$ cat src/rtl/div_pkg.sv
// Shared constants and state encoding for the 12-bit sequential divider.
package div_pkg;

    localparam int DIV_W = 12;

    typedef enum logic [1:0] {
        IDLE = 2'd0,
        RUN  = 2'd1,
        DONE = 2'd2
    } div_state_e;

    // Quotient reported when the divisor is zero.
    localparam logic [DIV_W-1:0] DBZ_QUOT = '1;

endpackage

$ cat src/rtl/bla_sub12.sv
// Combinational borrow look-ahead subtractor: diff = a - b, bout = borrow out of the MSB.
module bla_sub12
    import div_pkg::*;
#(
    parameter int W = DIV_W
) (
    input  logic [W-1:0] a,
    input  logic [W-1:0] b,
    output logic [W-1:0] diff,
    output logic         bout
);

    logic [W-1:0] g;
    logic [W-1:0] p;

    assign g = ~a & b;
    assign p = ~(a ^ b);

    // A bit borrows if it generates one, or passes an incoming borrow through when a == b.
    always_comb begin
        logic c;
        c    = 1'b0;
        diff = '0;
        for (int i = 0; i < W; i++) begin
            diff[i] = a[i] ^ b[i] ^ c;
            c       = g[i] | (p[i] & c);
        end
        bout = c;
    end

endmodule

$ cat src/rtl/div12_seq.sv
// Sequential unsigned restoring divider: one quotient bit per cycle, start/done handshake.
module div12_seq
    import div_pkg::*;
#(
    parameter int W = DIV_W
) (
    input  logic         clk,
    input  logic         rst,
    input  logic         start,
    input  logic [W-1:0] dividend,
    input  logic [W-1:0] divisor,
    output logic         busy,
    output logic         done,
    output logic [W-1:0] quotient,
    output logic [W-1:0] remainder,
    output logic         div_by_zero,
    output logic [1:0]   dbg_state
);

    // Handshake: start is taken on a rising edge while IDLE or DONE; done is a
    // one-cycle pulse and results stay registered until the next done.
    div_state_e   state_q, state_d;
    logic [3:0]   cnt_q, cnt_d;
    logic [W:0]   rem_q, rem_d;
    logic [W-1:0] dvd_q, dvd_d;
    logic [W-1:0] dvs_q, dvs_d;
    logic [W-1:0] quo_q, quo_d;
    logic [W-1:0] quot_q, quot_d;
    logic [W-1:0] remo_q, remo_d;
    logic         dbz_q, dbz_d;

    logic [W:0]   r_shift;
    logic [W-1:0] trial;
    logic         bout;
    logic         take;

    assign r_shift = {rem_q[W-1:0], dvd_q[W-1]};

    bla_sub12 #(.W(W)) u_sub (
        .a    (r_shift[W-1:0]),
        .b    (dvs_q),
        .diff (trial),
        .bout (bout)
    );

    // With R[W] set the shifted remainder already exceeds any W-bit divisor.
    assign take = r_shift[W] | ~bout;

    always_comb begin
        state_d = state_q;
        cnt_d   = cnt_q;
        rem_d   = rem_q;
        dvd_d   = dvd_q;
        dvs_d   = dvs_q;
        quo_d   = quo_q;
        quot_d  = quot_q;
        remo_d  = remo_q;
        dbz_d   = dbz_q;
        case (state_q)
            IDLE, DONE: begin
                // DONE also accepts start, giving a 13-cycle back-to-back issue interval.
                if (start) begin
                    if (divisor == '0) begin
                        state_d = DONE;
                        quot_d  = W'(DBZ_QUOT);
                        remo_d  = dividend;
                        dbz_d   = 1'b1;
                    end else begin
                        state_d = RUN;
                        dvd_d   = dividend;
                        dvs_d   = divisor;
                        rem_d   = '0;
                        quo_d   = '0;
                        cnt_d   = '0;
                        dbz_d   = 1'b0;
                    end
                end else if (state_q == DONE) begin
                    state_d = IDLE;
                end
            end
            RUN: begin
                rem_d = take ? {1'b0, trial} : r_shift;
                dvd_d = {dvd_q[W-2:0], 1'b0};
                quo_d = {quo_q[W-2:0], take};
                cnt_d = cnt_q + 4'd1;
                if (cnt_q == 4'(W-1)) begin
                    state_d = DONE;
                    quot_d  = quo_d;
                    remo_d  = rem_d[W-1:0];
                end
            end
            default: state_d = IDLE;
        endcase
    end

    always_ff @(posedge clk) begin
        if (rst) begin
            state_q <= IDLE;
            cnt_q   <= '0;
            rem_q   <= '0;
            dvd_q   <= '0;
            dvs_q   <= '0;
            quo_q   <= '0;
            quot_q  <= '0;
            remo_q  <= '0;
            dbz_q   <= 1'b0;
        end else begin
            state_q <= state_d;
            cnt_q   <= cnt_d;
            rem_q   <= rem_d;
            dvd_q   <= dvd_d;
            dvs_q   <= dvs_d;
            quo_q   <= quo_d;
            quot_q  <= quot_d;
            remo_q  <= remo_d;
            dbz_q   <= dbz_d;
        end
    end

    assign busy        = (state_q == RUN);
    assign done        = (state_q == DONE);
    assign quotient    = quot_q;
    assign remainder   = remo_q;
    assign div_by_zero = dbz_q;
    assign dbg_state   = state_q;

endmodule

$ cat config.mk
export PLATFORM = ihp-sg13g2
export DESIGN_NAME = div12_seq
export DESIGN_NICKNAME = d
export VERILOG_FILES = /design/src/rtl/div_pkg.sv /design/src/rtl/bla_sub12.sv /design/src/rtl/div12_seq.sv
export SDC_FILE = /design/constraint.sdc
export NUM_CORES = 1
export LEC_CHECK = 0
export BUFFER_PORTS_ARGS = -buffer_cell sg13g2_buf_4
export CORE_MARGIN = 20
export CORE_UTILIZATION = 40
export DETAILED_ROUTE_END_ITERATION = 7
export GPL_TIMING_DRIVEN = 0
export PLACE_DENSITY = 0.63
export SLEW_MARGIN = 20
export SYNTH_ARGS = -nofsm -noshare
export SYNTH_HDL_FRONTEND = slang
export SYNTH_SLANG_ARGS = --single-unit
$ cat constraint.sdc
create_clock -name clk -period 1.9 [get_ports clk]
set_clock_uncertainty 0.2 [all_clocks]
set_input_delay 0.19 -clock clk [delete_from_list [all_inputs] [get_ports clk]]
set_output_delay 0.19 -clock clk [all_outputs]
set_load 0.02 [all_outputs]
==> summary.md, run 1 <==
| Metric | Value |
|---|---|
| Slew @ Worst Pin | 740.1 ps |
| Fin. max-slew vios | 0 |
| Clk slew on worst S/H paths | 30 ps |
| Final period utilization | 1.073 |
| Fraction of layout cells with a size suffix above 1 | 0.1643 |
| Num CTS Buffers | 17 |
| Leak | 567.3 nW |
| Initial DRC Count | between 200 and 250 |
| Yosys warns | 1 |
| Clk buf depth | 2 |
| Critical Path Stages | 14 |
| Area leader, netlist | dfrbpq_1 |
| Routability congestion estimate from global placement | 0.5374 |
| Post-synth design cell area | around 7900 sq um |
| Final core utilization | 0.5885 |
| ANT cells | 0 |
| Vias post-DR | 4448 |
| Core area | roughly 19000 sq um |
| Crit-path slowest cell | dfrbpq_2 |
| Fin. Hold Viols | 0 |
| Run status | complete, but fails checks |
| Synth cell types | 34 |
| Initial core utilization | 0.4151 |
| Vias in the first global route | 4432 |
| Sw Ratio | 0.2133 |
| Global-route wire length before repair | about 29 mm |
| Post-route antenna net violation count | 0 |
| Yosys top cell area share | 0.4826 |
| Count of buffers from port buffering | 54 |
| Metal3 Usage GRT | 0.1279 |
| Metal4 usage in global routing | 0.0009571 |
| Clock power frac | 0.344 |
| Commonest non-fill, non-tap cells in the layout | buf_1, nand2_1, tiehi, dfrbpq_1, a21oi_1 |
| Sequential share of power | 0.457 |
| GR Overflow Total | 0 |
| Avg Cell Area, Syn | about 15 sq um |
| Worst setup SP type | register |
| Die area | between 30000 and 40000 sq um |
| Initial antenna violation count | 0 |
| Clock Sinks | a little under 80 |
| Router iterations before antenna repair | 4 |
| Die height | 180.7 um |
| CP peak stage delay | approximately 200 ps |
| Clock Latency Late Sink | 300 ps |
| Worst VDD drop | roughly 13 mV |
| Psw | around 1.1 mW |
| Combinational Power Share | 0.199 |
| Row count | 36 |
| Routed WL | between 15 and 20 mm |
| DR DRC count | 0 |
| Crit path max-delay family | simple AND/OR/NAND/NOR gates |
| WP data required | ~1900 ps |
| Worst-path fanout max | 7 |
| Synthesized flop and latch total | a little under 80 |
| Tap cells | 0 |
| Htree depth | 4 |
| GRT busiest layer | Metal2 |
| Die Width | roughly 180 um |
| Critical path type | register to register |
| Prevailing post-synth register cell | dfrbpq_1 |
| CTS tree | done |
| Final setup vio count | 23 |
| Crit end category | register |
| Final Net Count | 806 |
| Fin crit period | ~2000 ps |
| # IOs | 56 |
| Hold Path Depth | 2 |
| Mapped Cells | ~530 |
| Clock root buffer | buf_8 |
| Fin worst setup slack | -138.2 ps |
| GRT Total Usage | 0.07975 |
| Internal power | between 4 and 5 mW |
| DR vias/cell | approximately 5.7 |
| Post-DR wirelength/cell | 24.82 um |
| Sum Neg Setup Slack | -1992 ps |
| HP Class | register to register |
| FF-to-FF path depth | 14 |
| DP HPWL | approximately 14 mm |
| Metal2 Track Usage GR | 0.1981 |
| Violated checks | fanout limit, setup timing |
| Sequential area share after synthesis | 0.4826 |
| Max Freq | 490.6 MHz |
| Slew HR | 0.7048 |
| Critical-path cell list | nor2b_2 -> a221oi_1 -> buf_1 -> nand4_1 -> nand4_1 -> nand4_1 -> buf_1 -> nand3_1 -> buf_2 -> buf_16 -> and3_1 -> buf_1 -> o21ai_1 -> a21oi_1 |
| Pwr per Cell Area | around 470 nW/um^2 |
| Bufs and invs on worst path | 5 |
| Area Overhead vs Synth | 41.75% |
| RSZ-0062 raised after global routing | true |
| Synth area leaders | dfrbpq_1, nand2_1, a21oi_1 |
| Pins over their fanout limit | 1 |
| Critical Path AT | ~2000 ps |
| Most common cell after layout, fill and taps aside | buf_1 |
| Max-cap violations | 0 |
| Largest net degree at the start of global routing | 17 |
==> final timing paths <==
path,end,slack (ps),startpoint
worst max-delay path,rem_q[8],-140,dvs_q[2]
worst min-delay path,quo_q[10],100,quo_q[10]
worst max register to register,rem_q[8],-140,dvs_q[2]
worst min register to register,quo_q[10],100,quo_q[10]
==> power groups by stage <==
| stage | clock, mW | sequential (mW) | combinational, mW |
|---|---|---|---|
| CTS | 1.84 | 2.40 | 0.875 |
| global route | 1.91 | 2.41 | 1.13 |
| finish | 1.81 | 2.40 | 1.05 |
| global placement | 0 | 2.41 | 0.694 |
| floorplan | 0 | 2.42 | 0.461 |
| detailed placement | 0 | 2.42 | 0.740 |
==> state kept, by name, summed over array words and instances, names as in the netlist <==
signal,flops
cnt_q,4
dbg_state,2
div_by_zero,1
dvd_q,12
dvs_q,12
quo_q,11
quotient,12
rem_q,12
remainder,12
==> layer usage <==
layer | vias to the layer above | routed length, um
Metal3 | 135 | 8414
Metal5 | - | 72
Metal4 | 9 | 674
Metal2 | 2021 | 10180
Metal1 | 2283 | -
==> worst min-delay path, stage by stage, from the launching register on <==
cell and delay (ps):
dfrbpq_1 170, nand2_1 40, a21oi_1 50
==> per-stage QoR <==
stage	total power [mW]	area (sq um)	worst slack [ps]	cells	hold WS (ps)
after floorplan	2.886	8477	90.77	609	74.93
after global placement	3.107	9261	-173.8	663	89.43
after detailed placement	3.156	9471	-483.9	692	95.36
after CTS	5.124	10950	-69.86	766	99.22
after global routing	5.447	11220	-325.6	779	115.8
final	5.266	11220	-138.2	779	98.39
==> cells by family after synthesis <==
group	share of synthesized area
flops	0.4826
mux	0.002292
simple gates	0.2768
other cells	0.0009166
compound gates	0.1473
xor+xnor	0.03300
buf+inv	0.05706
==> cell type report <==
type                            instances  area [sq um]
Fill cell                            1030          7849
Sequential cell                        78          3832
Multi-Input combinational cell        395          3716
Timing Repair Buffer                  159          1985
Clock buffer                           17         749.3
Tie cell                               78         566.1
Buffer                                 33         272.2
Inverter                               17         92.53
Clock inverter                          2         10.89
==> what timing repair did <==
item / 4_1_cts / 5_1_grt
resized for setup: 26 / 30
hold endpoints to repair: 34 / 0
pin swaps: 25 / 41
hold buffers: 25 / 0
endpoints found under the setup margin: 45 / 49
setup buffers: 41 / 21
==> synth_stat cells (all sizes together) (2+ instances only) <==
master / n
nand3: 13
nor2: 68
a21oi: 69
a221oi: 13
inv: 17
a22oi: 3
a21o: 4
dfrbpq: 78
or3: 3
nand2: 92
nand4: 10
xor2: 3
xnor2: 15
nand3b: 2
o21ai: 29
nand2b: 15
or2: 4
nor3: 14
buf: 41
nor2b: 15
and3: 6
and2: 6
nor4: 9
(Power assumes the default switching activity.)
==> run 2: changes to the inputs <==
- PLACE_DENSITY: 0.63 -> 0.62
- SYNTH_HIERARCHICAL: default -> 1
==> run 2 against run 1 <==
The flow still finishes with violations (fanout limit, setup timing). Design area rose by 4.7%. Sequential power fell by 2%. Count of clock-buffer cells in the layout rose by 13. Wire length rose by 5.5%. Via count rose by 6.7%.
==> summary.md, run 2 <==
| Metric | Value |
|---|---|
| Vias post-DR | 4745 (+6.7%) |
| # IOs | 56 (unchanged) |
| DR vias/cell | 5.873 (+2.8%) |
| Fin worst setup slack | -583.0 ps (-444.8 ps) |
| Die Width | 182.6 um (+1.0%) |
| Worst VDD drop | 4.713 mV (-63%) |
| Tap cells | 0 (unchanged) |
| Final setup vio count | 26 (+13%) |
| HP Class | input pin to register |
| DP HPWL | 14.91 mm (+5.0%) |
| Die area | 33320 sq um (+2.1%) |
| Non-filler cells in the finished layout | 808 (+3.7%) |
| GRT Total Usage | 0.07908 (-0.0006696) |
| Worst-path fanout max | 4 (-3) |
| Post-route antenna net violation count | 0 (unchanged) |
| WP data required | 1870 ps (about the same) |
| Row count | 37 (+2.8%) |
| Bufs and invs on worst path | 15 (+10) |
| Global-route wire length before repair | 30.18 mm (+2.4%) |
| Top-count cell post-synth | dfrbpq_1 |
| Violated checks | fanout limit, setup timing |
| Critical Path AT | 2450 ps (+440 ps) |
| Post-synth design cell area | 8129 sq um (+2.7%) |
| Routability congestion estimate from global placement | 0.5029 (-6.4%) |
| Slew HR | 0.8773 (+0.1725) |
| Routed WL | 20.40 mm (+5.5%) |
| Clk slew on worst S/H paths | 30 ps (about the same) |
| Core area | 19870 sq um (+4.2%) |
| Commonest cells post-synth | dfrbpq_1, o21ai_1, a21oi_1, nand2_1, nor3_1 |
| Pins over their fanout limit | 1 (unchanged) |
| Slew @ Worst Pin | 307.5 ps (-432.6 ps) |
| Fin crit period | 2483 ps (+444.8 ps) |
| Number of cells after detailed placement | 695 (+0.43%) |
| Die height | 182.6 um (+1.0%) |
| Vias in the first global route | 4683 (+5.7%) |
| Final period utilization | 1.307 (+0.2341) |
| R2R Setup Slk | -580 ps (-440 ps) |
| Crit-path slowest cell | dfrbpq_2 |
| Leak | 581.6 nW (+2.5%) |
| Final core utilization | 0.5916 (+0.003111) |
| Metal4 wire length | 1.216 mm (+80%) |
| ANT cells | 0 (unchanged) |
| Initial antenna violation count | 0 (unchanged) |
| Router iterations before antenna repair | 4 (unchanged) |
| Avg Cell Area, Syn | 15.31 sq um (+2.9%) |
| Area Overhead vs Synth | 44.62% |
| WL Metal2 | 10.67 mm (+4.9%) |
| Synth cell types | 30 (-12%) |
| Sequential area share after synthesis | 0.4701 (-0.01250) |
| Mapped Cells | 531 (-0.19%) |
| Post-DR wirelength/cell | 25.25 um (+1.7%) |
| Max Freq | 402.7 MHz (-18%) |
| Initial core utilization | 0.4091 (-0.006087) |
| Pwr per Cell Area | 433.9 nW/um^2 (-7.5%) |
| Fraction of layout cells with a size suffix above 1 | 0.1918 (+0.02752) |
| Num CTS Buffers | 17 (unchanged) |
| Crit end category | register |
| Htree depth | 4 (unchanged) |
| GR Overflow Total | 0 (unchanged) |
| Critical-path cell list | nor2b_2 -> buf_1 -> buf_1 -> buf_1 -> buf_1 -> buf_1 -> buf_1 -> buf_1 -> buf_1 -> buf_1 -> buf_1 -> buf_1 -> buf_1 -> buf_1 -> buf_1 -> buf_1 -> a21o_1 -> nor2_2 -> o21ai_1 -> xnor2_1 -> mux2_2 -> o21ai_1 -> o21ai_1 |
| RSZ-0062 raised after global routing | true |
| Clk buf depth | 2 (unchanged) |
| Initial DRC Count | 315 (+35%) |
| Largest net degree at the start of global routing | 17 (unchanged) |
| CP peak stage delay | 190 ps (about the same) |
| Most common cell after layout, fill and taps aside | buf_1 |
| Clock Sinks | 78 (unchanged) |
| Overall power | 5.101 mW (-3.1%) |
| Crit path max-delay family | buffers and inverters |
| Area leader, netlist | dfrbpq_1 |
| Clock Latency Late Sink | 300 ps (about the same) |
| Clock root buffer | buf_8 |
| Prevailing post-synth register cell | dfrbpq_1 |
| Critical path type | register to register |
| Wire length on Metal3 | 8.514 mm (+1.2%) |
| Count of buffers from port buffering | 54 (unchanged) |
| Synthesized flop and latch total | 78 (unchanged) |
| Commonest non-fill, non-tap cells in the layout | buf_1, tiehi, dfrbpq_1, o21ai_1, buf_4 |
| CP most frequent cell | buf_1 |
| Worst setup SP type | register |
| Max-cap violations | 0 (unchanged) |
| Final Net Count | 822 (+2.0%) |
| CTS tree | done |
| Fin. Hold Viols | 0 (unchanged) |
| Synth area leaders | dfrbpq_1, o21ai_1, a21oi_1 |
| Yosys warns | 4 (+3) |
| DR DRC count | 0 (unchanged) |
| Yosys top cell area share | 0.4701 (-0.01250) |
| Fin. max-slew vios | 0 (unchanged) |
| Run status | complete, but fails checks |
==> run 2: changes by cell type after synthesis, moves of 5 or more <==
| cell | previous run | this run |
|---|---|---|
| inv_1 | 17 | 34 |
| mux2_1 | 1 | 12 |
| nand2_1 | 92 | 43 |
| nor3_1 | 14 | 40 |
| nor2_2 | 6 | 0 |
| nand3_1 | 13 | 18 |
| nor4_1 | 6 | 22 |
| nor3_2 | 0 | 8 |
| buf_1 | 34 | 26 |
| o21ai_1 | 29 | 58 |
| a21oi_1 | 68 | 46 |
| buf_2 | 3 | 9 |
| nor2_1 | 62 | 37 |
==> run 2: timing repair <==
action,in CTS,in global routing
setup endpoints to repair,27,38
pin swaps,18,24
gates resized for setup,30,33
cloned,0,0
endpoints found under the hold margin,31,0
hold buffers,25,0
setup buffers,25,42
==> run 2: stage by stage <==
| step | hold slack (ps) | TNS [ps] | instance area (sq um) | setup WS [ps] |
|---|---|---|---|---|
| after floorplan | 76.14 | -4508 | 8733 | -223.1 |
| after global placement | 89.58 | -14340 | 9517 | -644.5 |
| after detailed placement | 83.81 | -19050 | 9756 | -940.5 |
| after CTS | 12.96 | -10410 | 11350 | -457.0 |
| after global routing | 55.81 | -14540 | 11760 | -695.7 |
| final | 49.31 | -11600 | 11760 | -583.0 |
==> run 2: worst min-delay path: stages <==
cell     delay, ps
buf_4           60
nor2b_1        140
nand3_1         70
a21oi_1         50
==> run 2: final timing paths <==
kind                                   start      endpoint  depth (start not counted)
worst max-delay path                dvs_q[0]  remainder[3]                         23
worst max register to register      dvs_q[0]  remainder[3]                         23
worst min-delay path                   start      dvs_q[1]                          4
worst min register to register  remainder[5]  remainder[5]                          2
==> run 2: kinds of logic (layout without fill, tap and decap cells) <==
family | after synthesis | count (layout) | share of synthesized area
AO/OA/AOI/OAI | 125 | 125 | 0.1516
XOR/XNOR | 20 | 20 | 0.03571
buffers and inverters | 71 | 271 | 0.05960
flip-flops | 78 | 78 | 0.4701
multiplexers | 12 | 12 | 0.02679
other | 1 | 78 | 0.0008929
AND/OR/NAND/NOR | 224 | 224 | 0.2554
==> run 2: where the power goes <==
| part | total (mW) | switching, mW | internal, mW |
|---|---|---|---|
| Combinational | 0.837 | 0.422 | 0.415 |
| Clock | 1.92 | 0.580 | 1.34 |
| Sequential | 2.35 | 0.0421 | 2.30 |
| Total | 5.10 | 1.04 | 4.06 |
==> run 2: layout make-up <==
type / count / area, sq um
Buffer: 37 / 317.5
Clock buffer: 30 / 843.7
Clock inverter: 2 / 10.89
Fill cell: 1091 / 8116
Inverter: 34 / 186.9
Multi-Input combinational cell: 381 / 4055
Sequential cell: 78 / 3828
Tie cell: 78 / 566.1
Timing Repair Buffer: 168 / 1947
==> run 2: metal layers <==
| metal | GRT usage | part of all wire |
|---|---|---|
| Metal4 | 0.001079 | 0.060 |
| Metal2 | 0.2022 | 0.52 |
| Metal3 | 0.1224 | 0.42 |
| Metal5 | 0 | 0 |
==> run 3: changes to the inputs <==
- PLACE_DENSITY: 0.62 -> 0.6
- clock period: 1.9 -> 2.51 ns (I/O delays scaled with it)
==> run 3 against run 2 <==
The run ends with fanout limit unresolved. Flip-flop and latch count did not move. Total power decreased by 28%. Critical endpoint is now remainder[4]. Sequential power fell by 25%. Worst setup slack better by 720 ps. Largest cell class unchanged. Highest routed layer unchanged. Register-to-register slack gained 720 ps.
==> summary.md, run 3 (same netlist as run 2, synthesis figures left out) <==
| Metric | Value |
|---|---|
| Critical Path AT | 2340 ps (-110 ps) |
| Num CTS Buffers | 17 (unchanged) |
| Fraction of layout cells with a size suffix above 1 | 0.1591 (-0.03271) |
| Post-route antenna net violation count | 0 (unchanged) |
| Pwr per Cell Area | 326.0 nW/um^2 (-25%) |
| Final period utilization | 0.9439 (-0.3629) |
| Slew HR | 0.8657 (-0.01160) |
| Slew @ Worst Pin | 336.6 ps (+29.10 ps) |
| CTS tree | done |
| Worst-path fanout max | 8 (+4) |
| Global-route wire length before repair | 29.65 mm (-1.8%) |
| Routability congestion estimate from global placement | 0.5110 (+1.6%) |
| Initial antenna violation count | 0 (unchanged) |
| Die area | 33320 sq um (unchanged) |
| Run status | complete, but fails checks |
| Fin worst setup slack | 140.8 ps (+723.8 ps) |
| Routed WL | 19.08 mm (-6.5%) |
| Fin area | 11270 sq um (-4.1%) |
| Largest net degree at the start of global routing | 17 (unchanged) |
| Tap cells | 0 (unchanged) |
| Vias post-DR | 4497 (-5.2%) |
| Sum Neg Setup Slack | 0 ps (+11600 ps) |
| Clk slew on worst S/H paths | 30 ps (about the same) |
| Crit end category | register |
| ANT cells | 0 (unchanged) |
| Fin crit period | 2369 ps (-113.8 ps) |
| GR Overflow Total | 0 (unchanged) |
| Overall power | 3.674 mW (-28%) |
| Clock root buffer | buf_8 |
| Fin. Hold Viols | 0 (unchanged) |
| Commonest non-fill, non-tap cells in the layout | buf_1, tiehi, dfrbpq_1, o21ai_1, buf_4 |
| Max-cap violations | 0 (unchanged) |
| Initial DRC Count | 225 (-29%) |
| Violated checks | fanout limit |
| Placed inst area | 9711 sq um (-0.46%) |
| Post-DR wirelength/cell | 24.68 um (-2.3%) |
| Row count | 37 (unchanged) |
| Vias in the first global route | 4645 (-0.81%) |
| CP startpoint | dvs_q[0] |
| Worst VDD drop | 5.464 mV (+16%) |
| GRT Total Usage | 0.07708 (-0.002000) |
| Fin. max-slew vios | 0 (unchanged) |
| Initial core utilization | 0.4091 (unchanged) |
| Hold wc startpoint | rst |
| Worst setup SP type | register |
| WP data required | 2480 ps (+610 ps) |
| DP HPWL | 14.86 mm (-0.37%) |
| DR vias/cell | 5.818 (-0.94%) |
| Critical path type | register to register |
| Crit Reg-Reg Startpoint | dvs_q[0] |
| Most common cell after layout, fill and taps aside | buf_1 |
| Die Width | 182.6 um (unchanged) |
| Clock Sinks | 78 (unchanged) |
| HP Class | input pin to register |
| Core area | 19870 sq um (unchanged) |
| Final setup vio count | 0 (-100%) |
| Router iterations before antenna repair | 5 (+1) |
| Final Net Count | 800 (-2.7%) |
| R2R Setup Slk | 140 ps (+720 ps) |
| Pins over their fanout limit | 1 (unchanged) |
| Clk buf depth | 2 (unchanged) |
| Htree depth | 4 (unchanged) |
| Area Overhead vs Synth | 38.68% |
| # IOs | 56 (unchanged) |
| Leak | 606.9 nW (+4.3%) |
| Clock Latency Late Sink | 290 ps (about the same) |
| Die height | 182.6 um (unchanged) |
| Pre-CTS setup slack | -511.7 ps (+428.8 ps) |
| Count of buffers from port buffering | 54 (unchanged) |
| Max Freq | 422.1 MHz (+4.8%) |
| DR DRC count | 0 (unchanged) |
-- run 3: worst paths after layout --
| check | end | depth (start not counted) |
|---|---|---|
| setup / recovery | remainder[4] | 14 |
| setup reg to reg | remainder[4] | 14 |
| hold reg to reg | remainder[5] | 2 |
| hold / removal | remainder[1] | 4 |
-- run 3: layout make-up --
type                    count  area, sq um
repair buffers            146         1680
fillers                  1104         8598
multi-input cells         381         3954
flip-flops and latches     78         3827
clock buffers              17        749.3
tie cells                  78        566.1
inverters                  34        185.1
plain buffers              37        301.2
clock inverters             2        10.89
-- run 3: per-stage QoR --
step	hold slack, ps	instances	util
after detailed placement	87.03	695	0.4887
after CTS	34.66	749	0.5534
after floorplan	76.14	608	-
after global placement	88.33	662	0.4766
final	56.84	773	0.5673
after global routing	51.32	773	0.5673
-- run 3: timing repair --
item                                    in CTS  in global routing
gates resized for setup                      8                 21
hold buffers                                24                  0
endpoints found under the setup margin      26                 25
pin swaps                                    2                 19
setup buffers                               11                 29
endpoints found under the hold margin       24                  0
-- run 3: layer usage --
| metal | part of all wire | vias to the layer above | wire length, um | global-route usage |
|---|---|---|---|---|
| Metal1 | - | 2344 | - | - |
| Metal2 | 0.53 | 2076 | 10050 | 0.1862 |
| Metal3 | 0.45 | 77 | 8593 | 0.1271 |
| Metal4 | 0.023 | 0 | 430 | 0.001889 |
| Metal5 | 0 | - | 0 | 0 |
-- run 3: power by group --
group / switching [mW] / internal (mW)
Combinational: 0.288 / 0.247
Sequential: 0.0316 / 1.74
Clock: 0.409 / 0.954
Total: 0.729 / 2.95
-- run 3: worst max-delay path, cell delays in order (launching register included) --
cell	delay [ps]
dfrbpq_2	180
nor2b_2	140
a221oi_1	120
nor4_2	230
o21ai_1	120
and4_2	150
nor4_2	210
nor4_2	100
nor3_2	120
nand2b_1	100
buf_2	100
buf_4	110
mux2_2	190
o21ai_1	110
o21ai_1	70
